**src/rtl/hazard_scoreboard_pkg.sv**
```systemverilog
// Shared widths and defaults for the hazard scoreboard and its match encoder.
package hazard_scoreboard_pkg;

    localparam int WIDTH_T      = 3;
    localparam int DST_W        = 5;
    localparam int MULT_LAT_DEF = 5;
    localparam int DIV_LAT_DEF  = 10;

    // Track entry layout: {v, dst, tnew}
    localparam int TRK_V_W    = 1;
    localparam int TRK_DST_W  = DST_W;
    localparam int TRK_TNEW_W = WIDTH_T;
    localparam int TRK_W      = TRK_V_W + TRK_DST_W + TRK_TNEW_W;

    // All-ones Tuse means the operand is never read early enough to stall.
    localparam logic [WIDTH_T-1:0] TUSE_INF = '1;

    // Index width for an n-entry table; a single entry still needs one bit.
    function automatic int idx_w(input int n);
        return (n > 1) ? $clog2(n) : 1;
    endfunction

endpackage

```
**src/rtl/hazard_scoreboard_match.sv**
```systemverilog
// Youngest-producer priority encoder over the post-ID track entries.
module hazard_match
    import hazard_scoreboard_pkg::*;
#(
    parameter int NUM_STAGES = 4,
    parameter int T_WIDTH    = WIDTH_T,
    parameter int IDX_W      = idx_w(NUM_STAGES)
) (
    input  logic [NUM_STAGES-1:0]              trk_v,
    input  logic [NUM_STAGES-1:0][DST_W-1:0]   trk_dst,
    input  logic [NUM_STAGES-1:0][T_WIDTH-1:0] trk_tnew,
    input  logic [DST_W-1:0]                   addr,
    output logic                               hit,
    output logic [IDX_W-1:0]                   index,
    output logic [T_WIDTH-1:0]                 tnew
);

    // Scan oldest to youngest so the lowest matching index wins; r0 never matches.
    always_comb begin
        hit   = 1'b0;
        index = '0;
        tnew  = '0;
        if (addr != '0) begin
            for (int k = NUM_STAGES - 1; k >= 0; k--) begin
                if (trk_v[k] && (trk_dst[k] == addr)) begin
                    hit   = 1'b1;
                    index = IDX_W'(k);
                    tnew  = trk_tnew[k];
                end
            end
        end
    end

endmodule

```
**src/rtl/hazard_scoreboard.sv**
```systemverilog
// ID-stage hazard scoreboard: tracks pending writers per post-ID stage,
// derives stall/bubble/flush/forward controls and owns the mult/div busy counter.
module hazard_scoreboard
    import hazard_scoreboard_pkg::*;
#(
    parameter int NUM_STAGES = 4,
    parameter int T_WIDTH    = WIDTH_T,
    parameter int MULT_LAT   = MULT_LAT_DEF,
    parameter int DIV_LAT    = DIV_LAT_DEF,
    parameter int SEL_W      = $clog2(NUM_STAGES + 1)
) (
    input  logic               clk,
    input  logic               reset_n,
    input  logic               id_valid,
    input  logic [DST_W-1:0]   id_rs,
    input  logic [DST_W-1:0]   id_rt,
    input  logic [T_WIDTH-1:0] id_tuse_rs,
    input  logic [T_WIDTH-1:0] id_tuse_rt,
    input  logic [DST_W-1:0]   id_dst,
    input  logic [T_WIDTH-1:0] id_tnew,
    input  logic               id_is_md,
    input  logic               id_md_start,
    input  logic               id_md_div,
    input  logic               flush_req,
    output logic               stall,
    output logic               clr_ex,
    output logic               clr_front,
    output logic               md_dis,
    output logic               md_busy,
    output logic [SEL_W-1:0]   fwd_sel_rs,
    output logic [SEL_W-1:0]   fwd_sel_rt
);

    localparam int IDX_W  = idx_w(NUM_STAGES);
    localparam int MD_MAX = (DIV_LAT > MULT_LAT) ? DIV_LAT : MULT_LAT;
    localparam int CNT_W  = $clog2(MD_MAX + 1);
    localparam logic [T_WIDTH-1:0] TUSE_ALL1 = '1;

    logic [NUM_STAGES-1:0]              trk_v;
    logic [NUM_STAGES-1:0][DST_W-1:0]   trk_dst;
    logic [NUM_STAGES-1:0][T_WIDTH-1:0] trk_tnew;
    logic [CNT_W-1:0]                   md_cnt;

    logic               hit_rs, hit_rt;
    logic [IDX_W-1:0]   idx_rs, idx_rt;
    logic [T_WIDTH-1:0] tnew_rs, tnew_rt;
    logic               stall_rs, stall_rt, stall_md;

    function automatic logic [T_WIDTH-1:0] dec_sat(input logic [T_WIDTH-1:0] t);
        return (t == '0) ? '0 : t - T_WIDTH'(1);
    endfunction

    hazard_match #(.NUM_STAGES(NUM_STAGES), .T_WIDTH(T_WIDTH), .IDX_W(IDX_W)) u_match_rs (
        .trk_v    (trk_v),
        .trk_dst  (trk_dst),
        .trk_tnew (trk_tnew),
        .addr     (id_rs),
        .hit      (hit_rs),
        .index    (idx_rs),
        .tnew     (tnew_rs)
    );

    hazard_match #(.NUM_STAGES(NUM_STAGES), .T_WIDTH(T_WIDTH), .IDX_W(IDX_W)) u_match_rt (
        .trk_v    (trk_v),
        .trk_dst  (trk_dst),
        .trk_tnew (trk_tnew),
        .addr     (id_rt),
        .hit      (hit_rt),
        .index    (idx_rt),
        .tnew     (tnew_rt)
    );

    // A producer stalls its consumer only while its result is further away than the consumer's Tuse.
    always_comb begin
        stall_rs   = id_valid && hit_rs && (id_tuse_rs != TUSE_ALL1) && (tnew_rs > id_tuse_rs);
        stall_rt   = id_valid && hit_rt && (id_tuse_rt != TUSE_ALL1) && (tnew_rt > id_tuse_rt);
        stall_md   = md_busy && id_is_md && id_valid;
        stall      = !flush_req && (stall_rs || stall_rt || stall_md);
        clr_ex     = stall || flush_req;
        clr_front  = flush_req;
        md_dis     = flush_req;
        fwd_sel_rs = hit_rs ? SEL_W'(idx_rs) + SEL_W'(1) : '0;
        fwd_sel_rt = hit_rt ? SEL_W'(idx_rt) + SEL_W'(1) : '0;
    end

    assign md_busy = (md_cnt != '0);

    // Shift the track one stage per cycle, ageing every entry; a stall shifts in a bubble.
    always_ff @(posedge clk or negedge reset_n) begin
        if (!reset_n) begin
            trk_v    <= '0;
            trk_dst  <= '0;
            trk_tnew <= '0;
        end else if (flush_req) begin
            trk_v <= '0;
        end else begin
            for (int k = 1; k < NUM_STAGES; k++) begin
                trk_v[k]    <= trk_v[k-1];
                trk_dst[k]  <= trk_dst[k-1];
                trk_tnew[k] <= dec_sat(trk_tnew[k-1]);
            end
            if (stall) begin
                trk_v[0]    <= 1'b0;
                trk_dst[0]  <= '0;
                trk_tnew[0] <= '0;
            end else begin
                trk_v[0]    <= id_valid && (id_dst != '0);
                trk_dst[0]  <= id_dst;
                trk_tnew[0] <= dec_sat(id_tnew);
            end
        end
    end

    // Mult/div busy down-counter; a flush leaves an in-flight op running but blocks a new start.
    always_ff @(posedge clk or negedge reset_n) begin
        if (!reset_n) begin
            md_cnt <= '0;
        end else if (id_valid && id_md_start && !stall && !flush_req) begin
            md_cnt <= id_md_div ? CNT_W'(DIV_LAT) : CNT_W'(MULT_LAT);
        end else if (md_cnt != '0) begin
            md_cnt <= md_cnt - CNT_W'(1);
        end
    end

endmodule

```
**config.mk**
```make
export PLATFORM = ihp-sg13g2
export DESIGN_NAME = hazard_scoreboard
export DESIGN_NICKNAME = d
export VERILOG_FILES = /design/src/rtl/hazard_scoreboard_pkg.sv /design/src/rtl/hazard_scoreboard_match.sv /design/src/rtl/hazard_scoreboard.sv
export SDC_FILE = /design/constraint.sdc
export NUM_CORES = 1
export LEC_CHECK = 0
export ABC_AREA = 0
export BUFFER_PORTS_ARGS = -buffer_cell sg13g2_buf_2
export CELL_PAD_IN_SITES_DETAIL_PLACEMENT = 2
export CELL_PAD_IN_SITES_GLOBAL_PLACEMENT = 2
export CORE_ASPECT_RATIO = 1.2
export CORE_MARGIN = 24
export CORE_UTILIZATION = 37
export DETAILED_ROUTE_END_ITERATION = 16
export PLACE_DENSITY = 0.81
export SLEW_MARGIN = 10
export SYNTH_ARGS = -nofsm -noshare
export SYNTH_HDL_FRONTEND = slang
export SYNTH_SLANG_ARGS = --single-unit
```
**constraint.sdc**
```tcl
create_clock -name clk -period 2.2 [get_ports clk]
set_clock_uncertainty 0.1 [all_clocks]
set_input_delay 0.33 -clock clk [delete_from_list [all_inputs] [get_ports clk]]
set_output_delay 0.33 -clock clk [all_outputs]
set_load 0.05 [all_outputs]
```
Word level (Yosys, flattened, before mapping)
Cells that the tools add are included.
Cells by class
  reductions and logical operators: 35
  add/subtract/negate cells: 7
  mux-type cells: 43
  magnitude comparators: 2
  equal/unequal tests: 10
Operators with widths (number)
  2-to-1 mux 3 bit: 17
  == test 5 bit: 8
  logical AND 1 bit: 21
  2-to-1 mux 2 bit: 10
  2-to-1 mux 4 bit: 4
  nonzero test 5 bit: 3
  logical NOT 3 bit: 4
  subtractor 3 x 1 -> 3 bit (second input constant): 4
  2-to-1 mux 1 bit: 11
  adder 2 x 1 -> 3 bit (second input constant): 2
  greater-than comparator 3 bit: 2
  inequality test 3 bit (second input constant): 2
  2-to-1 mux 5 bit: 1
  nonzero test 4 bit: 1
  subtractor 4 x 1 -> 4 bit (second input constant): 1
  logical OR 1 bit: 3
  logical NOT 1 bit: 2
  nonzero test 2 bit: 1
Storage, ports and cells
  word-level logic and storage cells: 107
  register bits: 40
  output and inout port bits: 11
  input port bits: 31

Logic depth before layout (Yosys ltp)
Gate-level depths: netlist (run 1).
  depth in word-level cells: 17
  gate-level depth with buffers: 11
  gate-level depth less buffers: 9

Modules after synthesis
Synthesis (run 1) repeated with hierarchy kept, for this count alone.
Unflattened totals
  cell total of the unflattened synthesis: 320
  area total of the unflattened synthesis: 4893.4 µm²
By module, submodules not included
  hazard_scoreboard: sequential area each 1959.6 µm², times used 1, cells each 176, area an instance 3347.5 µm²
  hazard_match: sequential area each 0.0 µm², times used 2, cells each 72, area an instance 772.9 µm²

Least setup slack after synthesis (run 1)
OpenSTA, ideal clock, no wires.
  path type: in2out
  from: input port id_rt[0]
  to: output port stall
  setup slack: -20 ps
  buffers on the path: 1
  arrival: 1790 ps
  data required time: 1770 ps
  stages on the path: 10
  cells stage by stage: xor2_1 > nor4_1 > nand3_1 > nor3_1 > o21ai_1 > nor4_1 > o21ai_1 > nand3_1 > buf_2 > nor2b_1
Between the ends
  word-level cells in the longest chain between the ends: 13
  elaborated cells on any way between the ends: 26
  those cells by class: order compare: 1; eq/ne: 4; mux: 10; reduce/logical: 11
RTL lines
  start, declared: line hazard_scoreboard.sv:16  | input logic [DST_W-1:0] id_rt,
  branches (longest 9 deep; another with greater-than comparator 3 bit)
  logical AND 1 bit *: line hazard_scoreboard.sv:76  | stall_rt = id_valid && hit_rt && (id_tuse_rt != TUSE_ALL1) && (tnew_rt > id_tuse_rt);
  logical OR 1 bit * (2 in a row): line hazard_scoreboard.sv:78  | stall = !flush_req && (stall_rs || stall_rt || stall_md);
  logical AND 1 bit *: line hazard_scoreboard.sv:78
  end, declared: line hazard_scoreboard.sv:25  | output logic stall,
Mark *: on every way between the ends.

Final worst setup path (run 1)
  from: register trk_dst[16] (netlist bit)
  to: output port stall
Between the ends
  word-level cells in the longest chain between the ends: 13
  elaborated cells on any way between the ends: 35
  those cells by class: order compare: 2; eq/ne: 2; mux: 20; reduce/logical: 11
RTL lines
  start, declared: line hazard_scoreboard.sv:40  | logic [NUM_STAGES-1:0][DST_W-1:0] trk_dst;
  start signal, assigned by index: line hazard_scoreboard.sv:99  | trk_dst[k] <= trk_dst[k-1];
  branches (longest 10 deep; another with greater-than comparator 3 bit)
  logical OR 1 bit * (2 in a row): line hazard_scoreboard.sv:78
  logical AND 1 bit *: line hazard_scoreboard.sv:78
Marked as above.

==> flow_summary.yaml, run 1 <==
sta:
  timing.fmax_ghz: 0.437
  drv_fanout: 0
  rsz0062_at_grt: "true"
  slew_headroom: 0.900
  final_max_slew_viol_count: 0
  fin_tns_setup_ns: -0.155
  period_minus_slack_ns: 2.29
  layout_worst_path_cycle_share: 1.04
  final-hold-violation-count: 0
  finish_stage_setup_viols: 2
  worst_pin_slew_ns: 0.250
  setup_ws_ns: -0.0888
cts:
  worst_setup_hold_path_clk_slew_ns: 0.04
  cts_buffer_depth: 2
  tritoncts_clock_tree: "done"
  clk-insertion-delay-late_ns: 0.23
  cts-hold-fix-buffers: 0
  numCtsBuffers: 9
  cts_max_level: 3
  tritoncts_num_sinks: 40
  clk_root_buffer_cell: "buf_4"
setup_path:
  r2r-start: "trk_dst[10]"
  worst-r2r-setup-slack_ns: 0.22
  reg2regPathDepth: 12
  launching_element_of_the_worst_setup_path: "trk_dst[16]"
  critPathMaxFanout: 3
  end_kind: "primary output"
  crit_arrival_ns: 1.86
  worstSetupPathType: "flop to primary output"
  startpoint_type: "flop"
  worstPathRequired_ns: 1.77
  critical_path.reg2reg.endpoint: "trk_dst[2]"
global_routing:
  via_count_of_the_first_global_routing_pass: 2833
  gr-usage-all-layers: 0.0689
  grt_antenna_before_repair: 0
  largest_net_degree_at_the_start_of_global_routing: 9
  aggregate_global_routing_overflow: 0
  grt_pass1_wl_mm: 20.5
floorplan:
  initial_utilization: 0.385
  design.core.area_mm2: 0.0126
  design.portCount: 42
  die_height_um: 173
  fp.dieArea_mm2: 0.0264
  rows: 32
  chipWidth_um: 152
  tapcell.inserted: 0
synth:
  synthCells: 311
  synth_nets: 342
  syn_avg_cell_area_um2: 15.6
  synth.most_common_cell: "dfrbpq_1"
  synth.yosys.warnings: 1
  synth-seq-area-share: 0.404
  synth_top_cells_by_area: "dfrbpq_1 40%, xor2_1 10%, mux2_1 7.9%, o21ai_1 6.6%, nand2_1 4.2%"
  yosys.cell_types.count: 30
  synthDominantCellAreaShare: 0.404
  netlist_top_cells_count: "40 x dfrbpq_1, 35 x o21ai_1, 34 x xor2_1, 28 x nand2_1, 21 x mux2_1"
  synth_top_flop_cell: "dfrbpq_1"
  synth_seq_cells: 40
  post_synthesis_instance_area_mm2: 0.00485
  synthDominantAreaCellType: "dfrbpq_1"
hold_path:
  hp-start: "id_dst[3]"
  worstHoldPathType: "primary input to flop"
  whs_path_depth: 3
  hold_end: "trk_dst[3]"
run:
  cap_violations: 0
drt:
  wl_per_cell_um: 32.4
  drcViolationCount: 0
  drt_iter0_markers: 161
  drt-total-wl_mm: 13.6
  detail_route.first_pass.iterations: 4
  route.vias.total: 2669
  vias_per_cell: 6.37
  detail-route-antenna-nets: 0
run_status:
  failed_checks: "setup timing"
  outcome: "finished, violations left"
placed_design:
  place_hpwl_mm: 10.3
  finalWeightedCongestion: 0.484
  placed_area_mm2: 0.00554
  dp_cells: 398
  place.port_buffers: 41
pwr:
  total_power_density_per_cell_area_mw_per_mm2: 366
  switching_part_of_the_total_power: 0.257
  power_switching_mw: 0.552
  p_comb_frac: 0.246
  vdd_drop_max_v: 0.00333
  p_leak_nw: 437
  seq_power_share: 0.608
  cellInternalPower_mw: 1.59
  clkPwrFrac: 0.146
finish:
  n_antenna_cell: 0
  fin_cells: 419
  finalNetCount: 452
  fin_area_mm2: 0.00587
  post_route_cells_drive_above_1_share: 0.200
  flow.area_growth_from_synthesis_pct: 21.2
cell usage in the layout, fill, tap and decap left out, types with 8 or more instances in the layout:
cell type,instances
o21ai_1,35
nor2b_1,14
nand2b_1,10
nor3_1,12
dfrbpq_1,31
inv_1,17
buf_1,59
xor2_1,34
nand2_1,28
mux2_1,21
a21oi_1,12
dfrbpq_2,9
buf_4,12
nor2_1,13
nand4_1,8
buf_2,46
metal layers:
metal / track usage / vias to the layer above / wire length [um]
Metal1: - / 1326 / -
Metal2: 0.194 / 1272 / 7920
Metal3: 0.0911 / 69 / 5130
Metal4: 0.00237 / 2 / 513
Metal5: 0 / - / 12
repair_timing:
item,4_1_cts,5_1_grt
resized for setup,18,8
cloned,0,0
pin swaps,14,9
endpoints found under the setup margin,2,10
setup buffers,5,7
logic make-up (layout without fill, tap and decap cells):
group                  count (synthesis)  after routing  synth area share
flip-flops                            40             40             0.404
multiplexers                          21             21            0.0786
AO/OA/AOI/OAI                         59             59             0.117
AND/OR/NAND/NOR                      122            122             0.236
buffers and inverters                 28            136            0.0412
XOR/XNOR                              41             41             0.123
worst max path at each step:
stage | endpoint | depth (start not counted) | slack [ns]
6_report | stall | 11 | -0.09
5_1_grt | stall | 11 | -0.26
4_1_cts | stall | 11 | -0.05
3_5_place_dp | clr_ex | 12 | -0.09
3_3_place_gp | stall | 12 | -0.10
2_1_floorplan | stall | 10 | 0.11
registers in the layout, summed over array words and instances (netlist names):
name / cells
trk_v: 4
trk_dst: 20
trk_tnew: 12
md_cnt: 4
cell type report:
class                      count  area, um2
inverter                      17       92.5
clock buffer                   9        131
multi-input combinational    243       2740
sequential                    40       1980
fill                         853       6730
timing repair buffer         110        936
power by group through the flow:
stage	Combinational (mW)	Sequential [mW]	Clock, mW
global route	0.579	1.33	0.353
global placement	0.461	1.30	0
finish	0.529	1.31	0.313
detailed placement	0.481	1.31	0
CTS	0.504	1.30	0.322
floorplan	0.335	1.26	0
metrics by stage:
stage,setup slack [ns],power (mW),hold WS [ns],utilization
floorplan,0.109,1.60,0.165,-
global placement,-0.102,1.76,0.200,0.440
detailed placement,-0.0946,1.79,0.209,0.440
CTS,-0.0483,2.13,0.171,0.460
global route,-0.262,2.26,0.149,0.466
finish,-0.0888,2.15,0.184,0.466
worst max-delay path, cell delays in order, from the launching register on:
cell	delay (ns)
dfrbpq_2	0.20
xor2_1	0.11
nor4_2	0.17
buf_2	0.12
nand4_1	0.15
o21ai_1	0.18
nand4_1	0.18
a21oi_2	0.10
o21ai_1	0.09
nand3_1	0.09
nor2b_2	0.14
buf_8	0.10
Power figures use the tool's default switching activity.
==> run 2, diff against run 1 <==
--- a/config.mk
+++ b/config.mk
@@ -14,6 +14,7 @@
 export CORE_UTILIZATION = 37
 export DETAILED_ROUTE_END_ITERATION = 16
 export PLACE_DENSITY = 0.81
+export RECOVER_POWER = 50
 export SLEW_MARGIN = 10
 export SYNTH_ARGS = -nofsm -noshare
 export SYNTH_HDL_FRONTEND = slang
==> flow_summary.yaml, run 2 (synthesized netlist as in run 1, its figures left out) <==
cts:
  tritoncts_clock_tree: "done"
  worst_setup_hold_path_clk_slew_ns: 0.04
  numCtsBuffers: 9
  cts_buffer_depth: 2
  clk_root_buffer_cell: "buf_4"
  tritoncts_num_sinks: 40
  cts_max_level: 3
  clk-insertion-delay-late_ns: 0.23
setup_path:
  crit_chain: "xor2_1 > nor4_2 > buf_2 > nand4_1 > o21ai_1 > nand4_1 > a21oi_2 > o21ai_1 > nand3_1 > nor2b_2 > buf_8"
  worstSetupPathType: "flop to primary output"
  launching_element_of_the_worst_setup_path: "trk_dst[16]"
  critical_path.max_stage_delay_ns: 0.20
  critPathMaxFanout: 3
  worstPathRequired_ns: 1.77
  r2r-start: "trk_dst[10]"
  worstPathBufferInverterCount: 2
  crit_arrival_ns: 1.85
  end_kind: "primary output"
  startpoint_type: "flop"
  timing.critical_path.max_delay_family: "simple AND/OR/NAND/NOR gates"
  critPathSlowestCell: "dfrbpq_2"
drt:
  wl_per_cell_um: 32.4
  drt-total-wl_mm: 13.6
  detail_route.first_pass.iterations: 4
  vias_per_cell: 6.38
  drcViolationCount: 0
  route.vias.total: 2675
  detail-route-antenna-nets: 0
  drt_iter0_markers: 162
placed_design:
  finalWeightedCongestion: 0.484
  place_hpwl_mm: 10.3
  pre_cts_ws_ns: -0.0946
  place.port_buffers: 41
  dp_cells: 398
floorplan:
  rows: 32
  design.core.area_mm2: 0.0126
  die_height_um: 173
  tapcell.inserted: 0
  fp.dieArea_mm2: 0.0264
  chipWidth_um: 152
  initial_utilization: 0.385
  design.portCount: 42
finish:
  post_route_cells_drive_above_1_share: 0.198
  fin_cells: 419
  final_common_cell: "buf_1"
  filler_cell_count: 852
  final_core_utilization: 0.466
  layout.cells.most_common_list: "60 x buf_1, 45 x buf_2, 35 x o21ai_1"
  layout.area.seq_mm2: 0.00198
  largest_reg_flops: 20
  n_antenna_cell: 0
  top_regs: "trk_dst (20), trk_tnew (12)"
  flow.area_growth_from_synthesis_pct: 21.1
  finalNetCount: 452
  multi_input_area_mm2: 0.00274
  largest_register: "trk_dst"
sta:
  worst_pin_slew_ns: 0.251
  period_minus_slack_ns: 2.28
  final-hold-violation-count: 0
  setup_ws_ns: -0.0847
  slew_headroom: 0.900
  final_max_slew_viol_count: 0
  timing.fmax_ghz: 0.438
  drv_fanout: 0
  rsz0062_at_grt: "true"
  finish_stage_setup_viols: 2
  layout_worst_path_cycle_share: 1.04
run:
  cap_violations: 0
hold_path:
  hp-start: "id_dst[3]"
  worstHoldPathType: "primary input to flop"
global_routing:
  via_count_of_the_first_global_routing_pass: 2833
  grt_pass1_wl_mm: 20.5
  grt_antenna_before_repair: 0
  aggregate_global_routing_overflow: 0
  gr-usage-all-layers: 0.0689
  largest_net_degree_at_the_start_of_global_routing: 9
run_status:
  outcome: "finished, violations left"
  failed_checks: "setup timing"
pwr:
  total_power_density_per_cell_area_mw_per_mm2: 366
  vdd_drop_max_v: 0.00334
  p_leak_nw: 438
==> run 2: what timing repair did <==
action	in CTS	in global routing
pin swaps	14	9
endpoints found under the setup margin	2	10
resized for setup	18	8
hold buffers	0	0
setup buffers	5	7
==> run 2: final timing paths <==
path | end | slack, ns | cells past startpoint
min in group asynchronous | trk_dst[19] | 0.35 | 1
max in group asynchronous | trk_tnew[6] | 1.08 | 4
setup reg to reg | trk_dst[2] | 0.22 | 12
hold reg to reg | trk_v[2] | 0.22 | 1
setup / recovery | stall | -0.08 | 11
hold / removal | trk_dst[3] | 0.18 | 3
==> run 2: routing by layer <==
layer	GRT usage	wire, um	share of wire	vias to the layer above
Metal5	0	6	0.00044	-
Metal4	0.00237	443	0.033	4
Metal3	0.0911	5170	0.38	64
Metal2	0.194	7970	0.59	1280
Metal1	-	-	-	1327
==> run 2: per-stage QoR <==
stage                     TNS (ns)  total power, mW  hold WS, ns  cell area (um2)
final                       -0.157             2.15        0.183             5870
after global routing        -0.519             2.26        0.149             5870
after CTS                  -0.0864             2.13        0.171             5800
after detailed placement    -0.464             1.79        0.209             5540
after global placement      -0.258             1.76        0.200             5540
after floorplan                  0             1.60        0.165             4850
==> run 2: final cells by class <==
class / instances / area share
Sequential cell: 40 / 0.337
Clock buffer: 9 / 0.0223
Timing Repair Buffer: 110 / 0.159
Multi-Input combinational cell: 243 / 0.466
Inverter: 17 / 0.0158
==> run 2: power by group <==
part,switching [mW],internal [mW]
combinational,0.271,0.258
sequential,0.120,1.19
clock,0.163,0.150
==> run 2: tightest hold or removal path: stages <==
cell,delay (ns)
buf_2,0.06
nand2b_1,0.04
o21ai_1,0.05
==> run 3, diff against run 2 <==
--- a/config.mk
+++ b/config.mk
@@ -11,9 +11,9 @@
 export CELL_PAD_IN_SITES_GLOBAL_PLACEMENT = 2
 export CORE_ASPECT_RATIO = 1.2
 export CORE_MARGIN = 24
-export CORE_UTILIZATION = 37
+export CORE_UTILIZATION = 34
 export DETAILED_ROUTE_END_ITERATION = 16
-export PLACE_DENSITY = 0.81
+export PLACE_DENSITY = 0.78
 export RECOVER_POWER = 50
 export SLEW_MARGIN = 10
 export SYNTH_ARGS = -nofsm -noshare
==> constraint.sdc (replaced) <==
create_clock -name clk -period 2.1 [get_ports clk]
set_clock_uncertainty 0.1 [all_clocks]
set_input_delay 0.315 -clock clk [delete_from_list [all_inputs] [get_ports clk]]
set_output_delay 0.315 -clock clk [all_outputs]
set_load 0.05 [all_outputs]
==> flow_summary.yaml, run 3 (synthesized netlist as in run 1, its figures left out) <==
cts:
  clk_root_buffer_cell: "buf_4"
  clk-insertion-delay-late_ns: 0.23
  cts_max_level: 3
  tritoncts_clock_tree: "done"
  numCtsBuffers: 9
  cts_buffer_depth: 2
  tritoncts_num_sinks: 40
  worst_setup_hold_path_clk_slew_ns: 0.05
  cts-hold-fix-buffers: 0
run_status:
  failed_checks: "setup timing"
  outcome: "finished, violations left"
finish:
  post_route_cells_drive_above_1_share: 0.178
  finalNetCount: 459
  largest_reg_flops: 20
  layout.cells.most_common_list: "66 x buf_1, 46 x buf_2, 36 x dfrbpq_1"
  final_common_cell: "buf_1"
  n_antenna_cell: 0
  multi_input_area_mm2: 0.00273
  filler_cell_count: 939
  largest_register: "trk_dst"
  top_regs: "trk_dst (20), trk_tnew (12)"
  layout.area.seq_mm2: 0.00197
  flow.area_growth_from_synthesis_pct: 21.7
sta:
  rsz0062_at_grt: "true"
  period_minus_slack_ns: 2.31
  timing.fmax_ghz: 0.432
  final-hold-violation-count: 0
  worst_pin_slew_ns: 0.252
  setup_ws_ns: -0.215
  finish_stage_setup_viols: 2
  layout_worst_path_cycle_share: 1.10
  final_max_slew_viol_count: 0
  fin_worst_hold_slack_ns: 0.167
  drv_fanout: 0
  slew_headroom: 0.900
placed_design:
  place_hpwl_mm: 10.3
  pre_cts_ws_ns: -0.209
  finalWeightedCongestion: 0.493
  place.port_buffers: 41
setup_path:
  crit_chain: "buf_1 > xor2_1 > nor4_2 > and3_2 > a21o_1 > o21ai_1 > buf_1 > a21oi_1 > nand3_1 > nand3_1 > nor2b_2 > buf_8"
  critical_path.reg2reg.endpoint: "trk_v[0]"
  r2r-start: "trk_dst[11]"
  crit_arrival_ns: 1.90
  worst-r2r-setup-slack_ns: 0.08
  critical_path.max_stage_delay_ns: 0.22
  worstPathRequired_ns: 1.68
  critPathMaxFanout: 5
  startpoint_type: "flop"
  critPathSlowestCell: "and3_2"
  end_kind: "primary output"
  worstSetupPathType: "flop to primary output"
  reg2regPathDepth: 14
pwr:
  p_leak_nw: 495
  vdd_drop_max_v: 0.00417
  total_power_density_per_cell_area_mw_per_mm2: 379
  finalPower_mw: 2.23
drt:
  wl_per_cell_um: 29.5
  drt-total-wl_mm: 12.6
  detail-route-antenna-nets: 0
  vias_per_cell: 6.01
  route.vias.total: 2562
  drt_iter0_markers: 86
  drcViolationCount: 0
  detail_route.first_pass.iterations: 5
global_routing:
  grt_antenna_before_repair: 0
  aggregate_global_routing_overflow: 0
  largest_net_degree_at_the_start_of_global_routing: 9
  grt_pass1_wl_mm: 19.6
  gr-usage-all-layers: 0.0634
  via_count_of_the_first_global_routing_pass: 2816
floorplan:
  fp.dieArea_mm2: 0.0281
  initial_utilization: 0.357
  design.portCount: 42
  tapcell.inserted: 0
  rows: 33
  design.core.area_mm2: 0.0136
  chipWidth_um: 157
  die_height_um: 179
hold_path:
  whs_path_depth: 3
  hp-start: "id_dst[0]"
  worstHoldPathType: "primary input to flop"
  hold_end: "trk_dst[0]"
run:
  cap_violations: 0
==> run 3: cell count changes in the layout (fill, tap and decap cells not counted), moves of 2 or more <==
cell / change
dfrbpq_2: -5
buf_1: +6
and2_1: +2
dfrbpq_1: +5
and2_2: -2
==> run 3: cell type report <==
type	instances	area share
clock buffer	9	0.0221
multi-input combinational	243	0.463
timing repair buffer	117	0.166
inverter	17	0.0157
sequential	40	0.333
==> run 3: worst max path at each step <==
stage                      startpoint    end  slack, ns  cells after the start
final                     trk_dst[11]  stall      -0.21                     12
after detailed placement     id_rt[0]  stall      -0.21                     13
after floorplan              id_rt[0]  stall       0.04                     10
after global routing      trk_dst[16]  stall      -0.40                     13
after global placement       id_rt[0]  stall      -0.19                     12
after CTS                 trk_dst[16]  stall      -0.23                     12
==> run 3: repair_timing <==
action                                  in CTS  in global routing
resized for setup                            9                  5
endpoints found under the setup margin       2                 12
pin swaps                                    9                 13
endpoints found under the hold margin        0                  0
setup buffers                                6                  6
gates cloned                                 0                  0
==> run 3: worst max-delay path: cells and delay by family (launching register included) <==
family	cells	cell delay, ns
and+or+nand+nor	5	0.76
buffers and inverters	3	0.30
AOI/OAI and AO/OA	3	0.29
DFF	1	0.20
xor gates and xnor gates	1	0.12
==> run 3: metal layers <==
layer   vias to the layer above  GRT usage  routed length, um
Metal1                     1336          -                  -
Metal4                        0          0                182
Metal3                       28     0.0914               5100
Metal2                     1198      0.171               7280
Metal5                        -          0                  0
==> run 3: stage by stage <==
step	cell area, um2	utilization	setup TNS, ns	std cells
2_1_floorplan	4850	-	0	311
3_3_place_gp	5600	0.412	-1.04	405
3_5_place_dp	5600	0.412	-1.75	405
4_1_cts	5810	0.428	-0.432	420
5_1_grt	5900	0.434	-1.24	426
6_report	5900	0.434	-0.405	426
==> run 3: power by group <==
part	switching [mW]	internal [mW]
clock	0.178	0.157
sequential	0.118	1.24
combinational	0.275	0.269
total	0.570	1.66
